$ cat src/rtl/serial_adder_pkg.sv
// Shared types and helpers for the multi-cycle serial adder/subtractor.
package serial_adder_pkg;

    typedef enum logic [1:0] {
        IDLE = 2'd0,
        RUN  = 2'd1,
        DONE = 2'd2
    } state_e;

    // Ceiling log2; returns 0 for values of 0 or 1.
    function automatic int unsigned clog2(input int unsigned value);
        int unsigned res;
        int unsigned v;
        res = 0;
        v   = (value > 0) ? value - 1 : 0;
        while (v != 0) begin
            res++;
            v = v >> 1;
        end
        return res;
    endfunction

endpackage

$ cat src/rtl/serial_adder_fa_bit.sv
// Combinational 1-bit full adder cell used to build the ripple slice.
module fa_bit (
    input  logic a,
    input  logic b,
    input  logic c,
    output logic sum,
    output logic carry
);

    assign sum   = a ^ b ^ c;
    assign carry = (a & b) | (a & c) | (b & c);

endmodule

$ cat src/rtl/serial_adder.sv
// Multi-cycle adder/subtractor: BITS_PER_CYCLE bits per clock, LSB first,
// through a ripple slice of full adders and a registered carry.
module serial_adder
    import serial_adder_pkg::*;
#(
    parameter int unsigned WIDTH          = 16,
    parameter int unsigned BITS_PER_CYCLE = 1
) (
    input  logic             clk,
    input  logic             rst,
    input  logic             start,
    input  logic             sub,
    input  logic             cin,
    input  logic [WIDTH-1:0] a,
    input  logic [WIDTH-1:0] b,
    output logic             ready,
    output logic             busy,
    output logic             done,
    output logic [WIDTH-1:0] sum,
    output logic             cout,
    output logic             ovf
);

    localparam int unsigned K     = WIDTH / BITS_PER_CYCLE;
    localparam int unsigned CNT_W = (clog2(K) < 1) ? 1 : clog2(K);
    localparam logic [CNT_W-1:0] LAST = CNT_W'(K - 1);

    if (WIDTH < 2 || BITS_PER_CYCLE < 1 || (WIDTH % BITS_PER_CYCLE) != 0) begin : g_bad_param
        $error("serial_adder: WIDTH must be >= 2 and divisible by BITS_PER_CYCLE");
    end

    state_e             state_q, state_d;
    logic [WIDTH-1:0]   a_q, a_d;
    logic [WIDTH-1:0]   b_q, b_d;
    logic [WIDTH-1:0]   res_q, res_d;
    logic [WIDTH-1:0]   sum_q, sum_d;
    logic [CNT_W-1:0]   cnt_q, cnt_d;
    logic               carry_q, carry_d;
    logic               cout_q, cout_d;
    logic               ovf_q, ovf_d;
    logic               done_q, done_d;
    logic               ready_q, ready_d;
    logic               busy_q, busy_d;

    logic [BITS_PER_CYCLE-1:0] slice_sum;
    logic [BITS_PER_CYCLE:0]   c_chain;
    logic [WIDTH-1:0]          res_shift_c;

    // Ripple slice: carry of cell i feeds cell i+1, seeded by the carry register.
    assign c_chain[0] = carry_q;
    for (genvar i = 0; i < BITS_PER_CYCLE; i++) begin : g_slice
        fa_bit u_fa (
            .a    (a_q[i]),
            .b    (b_q[i]),
            .c    (c_chain[i]),
            .sum  (slice_sum[i]),
            .carry(c_chain[i+1])
        );
    end

    // Slice sums enter the result from the MSB side so the LSB slice ends at bit 0.
    if (K == 1) begin : g_single
        assign res_shift_c = slice_sum;
    end else begin : g_multi
        assign res_shift_c = {slice_sum, res_q[WIDTH-1:BITS_PER_CYCLE]};
    end

    always_comb begin
        state_d = state_q;
        a_d     = a_q;
        b_d     = b_q;
        res_d   = res_q;
        sum_d   = sum_q;
        cnt_d   = cnt_q;
        carry_d = carry_q;
        cout_d  = cout_q;
        ovf_d   = ovf_q;
        done_d  = 1'b0;

        case (state_q)
            IDLE, DONE: begin
                if (start) begin
                    state_d = RUN;
                    a_d     = a;
                    b_d     = sub ? ~b : b;
                    carry_d = sub ? 1'b1 : cin;
                    cnt_d   = '0;
                end
            end
            RUN: begin
                a_d     = a_q >> BITS_PER_CYCLE;
                b_d     = b_q >> BITS_PER_CYCLE;
                res_d   = res_shift_c;
                carry_d = c_chain[BITS_PER_CYCLE];
                cnt_d   = cnt_q + CNT_W'(1);
                if (cnt_q == LAST) begin
                    // Final slice holds the MSB: its top carry-in/out define ovf.
                    state_d = DONE;
                    sum_d   = res_shift_c;
                    cout_d  = c_chain[BITS_PER_CYCLE];
                    ovf_d   = c_chain[BITS_PER_CYCLE-1] ^ c_chain[BITS_PER_CYCLE];
                    done_d  = 1'b1;
                    cnt_d   = '0;
                end
            end
            default: state_d = IDLE;
        endcase

        ready_d = (state_d != RUN);
        busy_d  = (state_d == RUN);
    end

    always_ff @(posedge clk) begin
        if (rst) begin
            state_q <= IDLE;
            a_q     <= '0;
            b_q     <= '0;
            res_q   <= '0;
            sum_q   <= '0;
            cnt_q   <= '0;
            carry_q <= 1'b0;
            cout_q  <= 1'b0;
            ovf_q   <= 1'b0;
            done_q  <= 1'b0;
            ready_q <= 1'b1;
            busy_q  <= 1'b0;
        end else begin
            state_q <= state_d;
            a_q     <= a_d;
            b_q     <= b_d;
            res_q   <= res_d;
            sum_q   <= sum_d;
            cnt_q   <= cnt_d;
            carry_q <= carry_d;
            cout_q  <= cout_d;
            ovf_q   <= ovf_d;
            done_q  <= done_d;
            ready_q <= ready_d;
            busy_q  <= busy_d;
        end
    end

    assign ready = ready_q;
    assign busy  = busy_q;
    assign done  = done_q;
    assign sum   = sum_q;
    assign cout  = cout_q;
    assign ovf   = ovf_q;

endmodule

$ cat config.mk
export PLATFORM = asap7
export DESIGN_NAME = serial_adder
export DESIGN_NICKNAME = d
export VERILOG_FILES = /design/src/rtl/serial_adder_pkg.sv /design/src/rtl/serial_adder_fa_bit.sv /design/src/rtl/serial_adder.sv
export SDC_FILE = /design/constraint.sdc
export NUM_CORES = 1
export LEC_CHECK = 0
export ABC_AREA = 1
export BUFFER_PORTS_ARGS = -buffer_cell BUFx3_ASAP7_75t_R
export CORE_MARGIN = 3
export CORE_UTILIZATION = 40
export CORNER = WC
export CTS_CLUSTER_SIZE = 20
export DETAILED_ROUTE_END_ITERATION = 6
export GPL_TIMING_DRIVEN = 0
export PLACE_DENSITY = 0.6
export SLEW_MARGIN = 10
export SYNTH_ARGS = -nofsm -noshare
export SYNTH_HDL_FRONTEND = slang
export SYNTH_SLANG_ARGS = --single-unit
$ cat constraint.sdc
# times in ps, capacitances in fF
create_clock -name clk -period 590 [get_ports clk]
set_input_delay 147.5 -clock clk [delete_from_list [all_inputs] [get_ports clk]]
set_output_delay 147.5 -clock clk [all_outputs]
set_load 1 [all_outputs]
==> Word-level counts from Yosys, hierarchy flattened <==
Index checks and enable logic that the tools add are counted.
{ "classes": {"addsub": 1, "mul": 0, "n_div": 0, "order_cmp": 0, "n_eq_ne": 6, "shift": 0, "muxes": 15, "n_bitwise": 10, "reduce_logical": 6} }
{ "op_table": {"columns": ["op", "n"], "rows": [
  ["16-bit one-hot mux with 2 select lines", 2],
  ["16-bit 2-to-1 mux", 3],
  ["16-bit inverter", 1],
  ["4-bit 2-to-1 mux", 2],
  ["4-bit one-hot mux with 2 select lines", 1],
  ["4-bit by 1-bit adder with 4-bit output (second input constant)", 1],
  ["2-bit by 1-bit == test with 1-bit output (second input constant)", 2],
  ["4-bit == test (second input constant)", 1],
  ["2-bit 2-to-1 mux", 2],
  ["2-bit one-hot mux with 2 select lines", 1],
  ["2-bit AND reduction", 2],
  ["2-bit OR reduction", 2],
  ["1-bit AND", 3],
  ["1-bit 2-to-1 mux", 3],
  ["1-bit XOR", 3],
  ["2-bit == test (second input constant)", 1],
  ["2-bit zero test", 1],
  ["2-bit by 1-bit inequality test with 1-bit output (second input constant)", 1],
  ["2-bit inequality test (second input constant)", 1],
  ["1-bit OR", 2],
  ["1-bit one-hot mux with 2 select lines", 1],
  ["2-bit nonzero test", 1],
  ["1-bit inverter", 1]
]} }
{ "totals": {"ff_bits": 76, "latchBits": 0, "mem_bits_rw": 0, "romBits": 0, "input_bits": 37, "output_inout_bits": 21, "elab_cells": 50, "memories": 0} }

==> Depth between registers and ports, before layout <==
Gate-level depths: netlist (run 1).
{ "logic_depth": {"word_depth": 4, "mapped_depth": 6, "ltp_nobuf": 5} }

==> Hierarchy <==
A second synthesis (run 1) with hierarchy kept.
{ "hier_totals": {"cells_unflattened": 424, "hier_area_um2": 55.943} }
{ "by_module_without_submodules": {"columns": ["module", "instances", "cells_per_inst", "area_each_um2", "seq_area_each_um2"], "rows": [
  ["serial_adder", 1, 421, 55.594, 21.578],
  ["fa_bit", 1, 3, 0.350, 0.000]
]} }

==> Least setup slack after synthesis (run 1) <==
OpenSTA, ideal clock, no wires.
{ "synth_path": {"path_kind": "input -> register", "start": "input port sub", "end": "register b_q[12]", "setup_ps": 29.9, "arrival_time_ps": 335.4, "t_required_ps": 560.1, "path_slack_ps": 224.8, "path_stages": 5, "n_path_buf": 2, "path_cell_list": "BUFx2 -> BUFx2 -> XOR2x2 -> NAND2x1 -> AOI21x1"} }
{ "synth_via": {"elab_chain_cells": 3} }
{ "synth_rtl": {"columns": ["element", "line_no", "source"], "rows": [
  ["from (decl)", "serial_adder.sv:12", "input logic sub,"],
  ["16-bit 2-to-1 mux", "serial_adder.sv:85", "b_d = sub ? ~b : b;"],
  ["16-bit 2-to-1 mux", "serial_adder.sv:82", "if (start) begin"],
  ["16-bit one-hot mux with 2 select lines", "serial_adder.sv:80", "case (state_q)"],
  ["to (signal assigned)", "serial_adder.sv:117", "b_q <= '0;"],
  ["to (signal assigned)", "serial_adder.sv:130", "b_q <= b_d;"],
  ["to (decl)", "serial_adder.sv:34", "logic [WIDTH-1:0] b_q, b_d;"]
]} }
No other way between the ends. The select of a mux whose other input is x is not followed.
A chain may end at the register's enable or synchronous reset.

==> Worst setup path in the final report (run 1) <==
{ "layout_path": {"start": "register busy_q (netlist: busy)", "end": "output port busy"} }
{ "layout_rtl": {"columns": ["element", "line_no", "source"], "rows": [
  ["from (decl)", "serial_adder.sv:43", "logic busy_q, busy_d;"],
  ["from (signal assigned)", "serial_adder.sv:139", "busy_q <= busy_d;"],
  ["to (decl)", "serial_adder.sv:17", "output logic busy,"]
]} }
No word-level cell between the ends.

==> impl_metrics.py, run 1 <==
metrics = {
    "cts": {
        "ctsRootBufferMaster": "BUFx4",
        "cts_sinks": 74,
        "h-tree-depth": 3,
        "clkLatencyLatePin_ps": 96,
        "cts_hold_buf": 0,
        "cts_tree": "done",
        "cts_resized": 0,
        "postCtsSetupBuffers": 0,
        "clkTransAtPathRegs_ps": 39,
        "clk_path_buf_depth": 2,
        "cts_inserted_buffers": 9,
    },
    "logic_synthesis": {
        "avgSynthCellArea_um2": 0.133,
        "yosys-top-cells-area": "DFFHQNx1, AOI21x1, NAND2x1, INVx1, XOR2x2",
        "synth_nets": 446,
        "yosysSeqAreaShare_pct": 39.9,
        "synth-seq-cells": 74,
        "synth_top_area_share_pct": 39.9,
        "synth_top_area_cell": "DFFHQNx1",
        "synth.distinct_cells": 23,
        "ys.warnings.count": 1,
        "syn_area_um2": 54.1,
        "syn_inst": 408,
    },
    "power": {
        "p_seq_share_pct": 44.1,
        "netSwitchingPower_w": 0.0000769,
        "ir_worst_vdd_mv": 1.68,
        "leakage_nw": 766,
        "power_density_nw_per_um2": 4550,
        "pwr-share-comb_pct": 16.4,
        "clockPowerShare_pct": 39.5,
        "intPower_w": 0.000215,
        "p_sw_share_pct": 26.2,
    },
    "setup_path": {
        "crit_required_ps": 443,
        "critical_path_class": "reg2out",
        "startpoint_type": "flip-flop",
        "end_kind": "output pin",
        "critPathMaxFanout": 3,
        "critPathArrivalTime_ps": 266,
    },
    "layout": {
        "diodes": 0,
        "instances_no_fill": 563,
        "layout-drive-gt1-share_pct": 29.2,
        "num-nets-final": 512,
        "syn_to_final_growth_pct": 18.9,
        "final_util_pct": 49.1,
        "final_area_um2": 64.3,
    },
    "floorplan": {
        "dieArea_um2": 311,
        "rows": 42,
        "pin_count": 58,
        "start_util_pct": 41.3,
        "dieHeight_um": 17.6,
        "core_um2": 131,
        "die_w_um": 17.6,
    },
    "sta": {
        "final.period_utilization_pct": 70.0,
        "fin_setup_tns_ps": 0,
        "fin_ws_ps": 177,
        "rsz0062_at_grt": "no",
        "finalMaxSlewViolations": 0,
        "finalClockSkew_ps": 7.69,
        "worstMarginPinSlew_ps": 123,
        "final_hold_viol_count": 0,
        "slew_headroom_pct": 61.5,
        "setup_viol": 0,
        "fmax_mhz": 2420,
        "post-route-min-period_ps": 413,
    },
    "placement": {
        "hpwl_um": 782,
        "dp_slack_ps": 181,
        "place_area_um2": 61.4,
        "port_buffers": 55,
        "routabilityCongestion": 0.491,
        "dp_cells": 547,
    },
    "hold_path": {
        "hp-class": "in2reg",
    },
    "global_route": {
        "gr-total-overflow": 0,
        "grt_pass1_vias": 3261,
        "track_usage_pct": 4.23,
        "grt_max_degree": 15,
        "grt_pass1_wl_mm": 1.64,
    },
    "job": {
        "maxCapViolations": 0,
    },
    "detailed_routing": {
        "dr_total_vias": 3305,
        "drc": 0,
        "drt_iter0_markers": 58,
        "routed_wl_mm": 1.01,
        "vias_per_cell": 5.87,
        "drt-pass1-iter-count": 4,
        "drt.antenna.violating_nets": 0,
        "wl_per_cell_um": 1.80,
    },
    "outcome": {
        "outcome": "complete, no violations",
    },
}
-- per-stage QoR --
| step | hold WS [ps] | total power [W] |
|---|---|---|
| finish | 75.9 | 0.000293 |
| global placement | 85.4 | 0.000182 |
| detailed placement | 86.1 | 0.000183 |
| CTS | 72.2 | 0.000296 |
| floorplan | 82.6 | 0.000173 |
| global route | 68.9 | 0.000302 |
-- cells in the mapped netlist, drive strengths merged --
cell type / number
OAI22: 10
NAND3: 8
OR3: 2
OR2: 1
AOI22: 16
NOR2: 21
AOI21: 69
AO21: 12
OA21: 13
OAI21: 12
DFFHQN: 74
INV: 71
FA: 1
XOR2: 17
AND2: 4
BUF: 27
NAND2: 50
-- kinds of logic (layout without fill, tap and decap cells) --
logic type	Yosys count	in the layout	share of synthesized area, %
flops	74	74	39.9
fa+ha+maj	1	1	0.377
buf+inv	98	169	10.2
compound gates	132	132	28.9
simple gates	86	86	15.6
xor+xnor	17	17	5.04
-- path summary, 6_finish.rpt --
path / startpoint / endpoint / slack [ps] / cells after the start
max: busy / busy / 177 / 2
min: a[0] / a_q[0] / 76 / 3
max reg2reg: busy / a_q[6] / 236 / 6
min reg2reg: res_q[8] / res_q[7] / 80 / 1
-- critical path, cell delays in order, from the launching register on --
cell and delay [ps]:
DFFHQNx1 106, INVx2 32, BUFx3 33
-- sequential cells by signal, summed over array words and instances, names as in the netlist --
| name | flops |
|---|---|
| a_q | 16 |
| sum | 16 |
| res_q | 15 |
| busy | 1 |
| done | 1 |
| cnt_q | 4 |
| b_q | 16 |
| state_q | 1 |
| ovf | 1 |
| ready | 1 |
| carry_q | 1 |
| cout | 1 |
-- power by group through the flow --
stage          registers, W  clock network (W)  logic (W)
6_report           0.000129           0.000116  0.0000480
5_1_grt            0.000130           0.000122  0.0000509
4_1_cts            0.000129           0.000118  0.0000487
3_5_place_dp       0.000134                  0  0.0000486
3_3_place_gp       0.000134                  0  0.0000483
2_1_floorplan      0.000134                  0  0.0000393
-- per-layer routing --
layer  wire length, um  share of wire [%]  track usage [%]  up-vias
M7                   0                  0                0        -
M6                   0                  0                0        0
M5                  85                8.4             2.83        0
M4                  84                8.3             2.09       53
M3                 420                 42             7.11      103
M2                 422                 42             8.97     1722
M1                   -                  -                -     1427
-- final cells by class --
type | instances | area (um2)
repair buffers | 55 | 4.81
inverters | 71 | 3.12
flip-flops and latches | 74 | 21.6
well taps | 84 | 2.45
clock inverters | 3 | 0.525
plain buffers | 27 | 2.41
fillers | 692 | 66.7
clock buffers | 13 | 2.43
multi-input cells | 236 | 27.0
-- cell usage in the layout (no fill, tap or decap), types with 2 or more instances in the layout --
master | netlist | final
OAI22x1 | 10 | 10
INVx5 | 0 | 2
AND2x2 | 4 | 4
AO21x1 | 12 | 12
NOR2x1 | 18 | 18
INVx1 | 70 | 70
BUFx3 | 2 | 57
XOR2x2 | 17 | 17
BUFx6f | 5 | 5
NAND2x2 | 3 | 3
NAND3x1 | 8 | 8
DFFHQNx1 | 74 | 74
OR3x1 | 2 | 2
BUFx4 | 0 | 9
BUFx24 | 0 | 3
NAND2x1 | 47 | 47
OA21x2 | 13 | 13
AOI22x1 | 16 | 16
BUFx2 | 19 | 19
AOI21x1 | 69 | 69
NOR2x2 | 3 | 3
OAI21x1 | 12 | 12
Note: power is estimated with default switching activity, not from simulation.
==> inputs of run 2 (changes only) <==
--- a/config.mk
+++ b/config.mk
@@ -5,7 +5,7 @@
 export SDC_FILE = /design/constraint.sdc
 export NUM_CORES = 1
 export LEC_CHECK = 0
-export ABC_AREA = 1
+export ABC_AREA = 0
 export BUFFER_PORTS_ARGS = -buffer_cell BUFx3_ASAP7_75t_R
 export CORE_MARGIN = 3
 export CORE_UTILIZATION = 40
==> constraint.sdc (replaced) <==
# times in ps, capacitances in fF
create_clock -name clk -period 388 [get_ports clk]
set_input_delay 97 -clock clk [delete_from_list [all_inputs] [get_ports clk]]
set_output_delay 97 -clock clk [all_outputs]
set_load 1 [all_outputs]
==> run 2 against run 1 <==
Cell count shrank 5.7%; first-iteration DRC count grew to 2.7 times the previous value; total power grew 47%; largest cell class unchanged.
==> impl_metrics.py, run 2 <==
metrics = {
    "outcome": {
        "outcome": "complete, no violations",
    },
    "cts": {
        "h-tree-depth": 3,
        "clk_path_buf_depth": 2,
        "clkLatencyLatePin_ps": 96,
        "ctsRootBufferMaster": "BUFx4",
        "cts_tree": "done",
        "cts_sinks": 74,
        "clkTransAtPathRegs_ps": 39,
        "cts_inserted_buffers": 9,
    },
    "global_route": {
        "grt_max_degree": 20,
        "grtUsagem4_pct": 2.08,
        "grt_pass1_vias": 3592,
        "grt.busiest_layer": "M2",
        "track_usage_pct": 4.76,
        "gr-total-overflow": 0,
        "m2_usage_pct": 10.8,
        "m3_usage_pct": 7.90,
        "grt_pass1_wl_mm": 1.86,
    },
    "detailed_routing": {
        "vias_per_cell": 7.18,
        "routed_wl_mm": 1.19,
        "drt-pass1-iter-count": 4,
        "dr_total_vias": 3812,
        "drt.antenna.violating_nets": 0,
        "drc": 0,
        "wl_per_cell_um": 2.24,
        "drt_iter0_markers": 159,
    },
    "floorplan": {
        "die_w_um": 17.4,
        "dieArea_um2": 304,
        "start_util_pct": 41.5,
        "dieHeight_um": 17.4,
        "core_um2": 126,
        "rows": 41,
        "pin_count": 58,
    },
    "setup_path": {
        "critPathArrivalTime_ps": 270,
        "startpoint": "busy",
        "rrSetupSlack_ps": 24,
        "critPathMaxFanout": 10,
        "critical_path_class": "reg2out",
        "end_kind": "output pin",
        "startpoint_type": "flip-flop",
        "reg2reg_to": "b_q[14]",
        "crit_required_ps": 291,
        "crit_end": "busy",
        "ff2ff_path_depth": 6,
        "r2r_start": "busy",
    },
    "layout": {
        "layout-drive-gt1-share_pct": 47.4,
        "final_common_cell": "DFFHQNx1",
        "final_cell_mix": "DFFHQNx1, BUFx3, INVx1",
        "fill_cells": 673,
        "syn_to_final_growth_pct": 19.9,
        "num-nets-final": 482,
        "diodes": 0,
    },
    "logic_synthesis": {
        "ys.warnings.count": 1,
        "async_flop_share_pct": 0,
        "yosysSeqAreaShare_pct": 41.2,
        "synth-seq-cells": 74,
        "synth_nets": 409,
        "synth.distinct_cells": 30,
        "syn_inst": 371,
        "synth_top_area_share_pct": 41.2,
        "synth_top_area_cell": "DFFHQNx1",
        "synth_flop_cell": "DFFHQNx1",
        "yosys-top-cells-area": "DFFHQNx1, OA211x2, AO32x1, OA21x2, AOI211x1",
        "synth.most_common_cell": "DFFHQNx1",
        "ys_top_cells_by_count": "DFFHQNx1, INVx1, OA211x2, OA21x2",
        "avgSynthCellArea_um2": 0.141,
        "syn_area_um2": 52.4,
    },
    "placement": {
        "routabilityCongestion": 0.542,
        "port_buffers": 56,
        "hpwl_um": 850,
    },
    "power": {
        "power_density_nw_per_um2": 6880,
        "leakage_nw": 799,
        "ir_worst_vdd_mv": 3.07,
    },
    "sta": {
        "final.period_utilization_pct": 94.5,
        "fin_setup_tns_ps": 0,
        "final_hold_viol_count": 0,
        "fmax_mhz": 2730,
        "hold_ws_ps": 40.2,
        "finalMaxSlewViolations": 0,
        "post-route-min-period_ps": 367,
        "finalClockSkew_ps": 6.42,
        "setup_viol": 0,
        "rsz0062_at_grt": "no",
        "worstMarginPinSlew_ps": 111,
        "slew_headroom_pct": 65.4,
    },
    "job": {
        "maxCapViolations": 0,
    },
    "hold_path": {
        "hp-class": "in2reg",
    },
}
run 2: cell count changes after synthesis, moves of 15 or more:
cell / change
NOR2x1: -15
AOI211x1: +18
OA21x2: +22
AOI221x1: +15
AO32x1: +31
AOI21x1: -68
AOI22x1: -16
NAND2x1: -45
AND3x1: +19
OA211x2: +35
run 2: critical path, stage by stage (launching register included):
cell and delay, ps:
DFFHQNx1 91, INVx2 22, BUFx6f 32, BUFx3 28
run 2: through the flow:
step / util (%) / setup WS (ps) / power (W) / area (um2) / std cells
6_report: 49.8 / 21.3 / 0.000432 / 62.8 / 531
5_1_grt: 49.8 / 5.61 / 0.000443 / 62.8 / 531
4_1_cts: 49.5 / 6.05 / 0.000432 / 62.4 / 526
3_5_place_dp: 47.3 / 23.1 / 0.000268 / 59.6 / 509
3_3_place_gp: 47.3 / 22.5 / 0.000267 / 59.6 / 509
2_1_floorplan: - / 61.6 / 0.000253 / 52.4 / 371
run 2: routing by layer:
metal	wire (um)	up-vias
M1	-	1494
M2	483	2062
M3	514	206
M4	105	50
M5	86	0
M6	0	0
M7	0	-
run 2: repair_timing:
action,in CTS,in global routing
pin swaps,0,0
setup buffers,2,5
resized for setup,2,0
setup endpoints to repair,1,1
hold buffers,0,0
run 2: final cells by class:
cell class | count | area [um2] | area share [%]
Sequential cell | 74 | 21.6 | 34.4
Clock buffer | 12 | 2.23 | 3.55
Clock inverter | 4 | 0.394 | 0.627
Timing Repair Buffer | 63 | 5.41 | 8.62
Tap cell | 82 | 2.39 | 3.81
Buffer | 38 | 3.05 | 4.85
Multi-Input combinational cell | 198 | 25.1 | 39.9
Inverter | 60 | 2.65 | 4.23
run 2: worst min path at each step:
stage               from         end  cells past startpoint
2_1_floorplan     sum[1]      sum[1]                      1
6_report           start  state_q[1]                      3
4_1_cts            start  state_q[1]                      3
3_3_place_gp   res_q[11]   res_q[11]                      1
3_5_place_dp    res_q[7]    res_q[7]                      1
5_1_grt            start  state_q[1]                      3
run 2: power breakdown:
part	switching, W	internal [W]	leakage, nW	total, W
Clock	0.0000715	0.0000983	51.3	0.000170
Combinational	0.0000305	0.0000360	551	0.0000670
Sequential	0.00000424	0.000190	197	0.000195
Total	0.000106	0.000325	799	0.000432
run 2: kinds of logic (layout without fill, tap and decap cells):
kind of cell | Yosys count | after routing | share of synthesized area (%)
xor gates and xnor gates | 17 | 17 | 5.21
buffers and inverters | 99 | 177 | 10.9
AOI/OAI and AO/OA | 139 | 139 | 34.8
and+or+nand+nor | 41 | 41 | 7.46
DFF | 74 | 74 | 41.2
adders and majority gates | 1 | 1 | 0.390
==> inputs of run 3 (changes only) <==
--- a/config.mk
+++ b/config.mk
@@ -8,12 +8,12 @@
 export ABC_AREA = 0
 export BUFFER_PORTS_ARGS = -buffer_cell BUFx3_ASAP7_75t_R
 export CORE_MARGIN = 3
-export CORE_UTILIZATION = 40
+export CORE_UTILIZATION = 58
 export CORNER = WC
 export CTS_CLUSTER_SIZE = 20
 export DETAILED_ROUTE_END_ITERATION = 6
 export GPL_TIMING_DRIVEN = 0
-export PLACE_DENSITY = 0.6
+export PLACE_DENSITY = 0.81
 export SLEW_MARGIN = 10
 export SYNTH_ARGS = -nofsm -noshare
 export SYNTH_HDL_FRONTEND = slang
==> run 3 against run 2 <==
Total power is 12% lower; sequential cell count did not move; utilization rose by 21 points; sequential share of layout area increased by 0.95 points; clock-buffer cell count stayed put; non-clock buffer count fell by 5; critical path depth grew 3.
==> impl_metrics.py, run 3 (synthesis gave the netlist of run 2 again) <==
metrics = {
    "power": {
        "p_sw_share_pct": 26.4,
        "leakage_nw": 770,
        "pwr-share-comb_pct": 17.3,
        "ir_worst_vdd_mv": 2.19,
        "clockPowerShare_pct": 31.5,
        "netSwitchingPower_w": 0.000100,
        "power_density_nw_per_um2": 6220,
        "p_seq_share_pct": 51.3,
        "intPower_w": 0.000279,
    },
    "cts": {
        "cts_sinks": 74,
        "clkLatencyLatePin_ps": 101,
        "ctsRootBufferMaster": "BUFx2",
        "cts_inserted_buffers": 9,
        "cts_tree": "done",
        "h-tree-depth": 3,
        "clk_path_buf_depth": 2,
        "clkTransAtPathRegs_ps": 65,
        "cts_hold_buf": 0,
    },
    "sta": {
        "final_hold_viol_count": 0,
        "setup_viol": 0,
        "post-route-min-period_ps": 377,
        "worstMarginPinSlew_ps": 110,
        "fmax_mhz": 2650,
        "fin_setup_tns_ps": 0,
        "finalClockSkew_ps": 10.8,
        "slew_headroom_pct": 65.8,
        "final.period_utilization_pct": 97.2,
        "finalMaxSlewViolations": 0,
        "rsz0062_at_grt": "no",
    },
    "setup_path": {
        "ff2ff_path_depth": 6,
        "crit_cells": 6,
        "critPathMaxFanout": 10,
        "critical_path_class": "reg2reg",
        "reg2reg_to": "a_q[14]",
        "end_kind": "flip-flop",
        "startpoint": "busy",
        "slowest_delay_ps": 107,
        "r2r_start": "busy",
        "cpMaxStageDelayCell": "DFFHQNx1",
        "crit_family": "buffers and inverters",
        "crit_top_cell": "BUFx2",
        "critPathArrivalTime_ps": 455,
        "rrSetupSlack_ps": 11,
        "critPathBufInv": 3,
        "startpoint_type": "flip-flop",
        "crit_required_ps": 466,
        "cp_cell_sequence": "BUFx2 > NAND2x1 > BUFx2 > BUFx3 > OA211x2 > OA21x2",
        "crit_end": "a_q[14]",
    },
    "hold_path": {
        "hp-class": "in2reg",
    },
    "detailed_routing": {
        "drt_iter0_markers": 135,
        "wl_m3_um": 487,
        "vias_per_cell": 7.48,
        "drt-pass1-iter-count": 4,
        "dr_total_vias": 3832,
        "drc": 0,
        "wl_per_cell_um": 2.16,
        "wl_m4_um": 132,
        "drt.antenna.violating_nets": 0,
        "routed_wl_mm": 1.11,
        "wirelength_m2_um": 427,
    },
    "global_route": {
        "track_usage_pct": 5.46,
        "grt_pass1_vias": 3466,
        "grt_max_degree": 19,
        "grt_pass1_wl_mm": 1.76,
        "gr-total-overflow": 0,
    },
    "layout": {
        "final_cell_mix": "DFFHQNx1, BUFx3, INVx1",
        "diodes": 0,
        "syn_to_final_growth_pct": 16.7,
        "layout-drive-gt1-share_pct": 46.8,
        "instances_no_fill": 512,
        "final_common_cell": "DFFHQNx1",
        "num-nets-final": 477,
    },
    "placement": {
        "hpwl_um": 804,
        "routabilityCongestion": 0.548,
        "port_buffers": 56,
        "dp_cells": 495,
    },
    "job": {
        "maxCapViolations": 0,
    },
    "floorplan": {
        "die_w_um": 15.5,
        "dieArea_um2": 240,
        "pin_count": 58,
        "rows": 34,
        "start_util_pct": 60.4,
        "core_um2": 86.8,
        "dieHeight_um": 15.5,
    },
    "outcome": {
        "outcome": "complete, no violations",
    },
}
-- run 3: cell count changes in the layout (fill, tap and decap cells not counted), moves of 2 or more --
cell and change:
BUFx2 +3, BUFx24 -2, BUFx3 +3, BUFx4 -9
-- run 3: layout make-up --
type | instances | area (um2)
Buffer | 37 | 2.93
Inverter | 60 | 2.65
Clock inverter | 4 | 0.365
Multi-Input combinational cell | 198 | 25.1
Timing Repair Buffer | 59 | 5.13
Fill cell | 434 | 25.7
Sequential cell | 74 | 21.6
Tap cell | 68 | 1.98
Clock buffer | 12 | 1.37
-- run 3: repair_timing --
item / CTS / global route
endpoints found under the setup margin: 1 / 20
resized for setup: 3 / 2
setup buffers: 2 / 1
-- run 3: how the worst min path moves through the flow --
stage / start / endpoint / slack (ps) / cells after the start
floorplan: sum[1] / sum[1] / 81 / 1
global placement: sum[2] / sum[2] / 84 / 1
detailed placement: res_q[9] / res_q[9] / 84 / 1
CTS: start / state_q[1] / 29 / 3
global route: start / state_q[1] / 24 / 3
finish: start / state_q[1] / 30 / 3
-- run 3: per-stage QoR --
stage / instance area (um2) / worst slack, ps / utilization (%) / hold slack [ps] / power, W
after floorplan: 52.4 / 61.6 / - / 81.5 / 0.000253
after global placement: 59.2 / 18.2 / 68.3 / 84.3 / 0.000266
after detailed placement: 59.2 / 19.3 / 68.3 / 84.4 / 0.000267
after CTS: 61.1 / 0.681 / 70.5 / 29.0 / 0.000380
after global routing: 61.1 / 2.52 / 70.4 / 24.4 / 0.000390
final: 61.1 / 10.8 / 70.4 / 29.9 / 0.000380
-- run 3: routing by layer --
layer	vias to the layer above	track usage (%)	part of all wire, %
M4	43	2.24	12
M2	2005	12.7	39
M1	1484	-	-
M5	0	2.47	5.4
M7	-	0	0
M6	0	0	0
M3	300	9.40	44
-- run 3: worst register-to-register path, stage by stage (launching register included) --
cell and delay [ps]:
DFFHQNx1 107, BUFx2 50, NAND2x1 26, BUFx2 51, BUFx3 48, OA211x2 44
OA21x2 31
-- run 3: power by group through the flow --
stage	registers [W]	logic (W)	clock network (W)
3_5_place_dp	0.000202	0.0000646	0
3_3_place_gp	0.000202	0.0000641	0
2_1_floorplan	0.000202	0.0000512	0
4_1_cts	0.000195	0.0000657	0.000119
6_report	0.000195	0.0000657	0.000120
5_1_grt	0.000195	0.0000690	0.000126
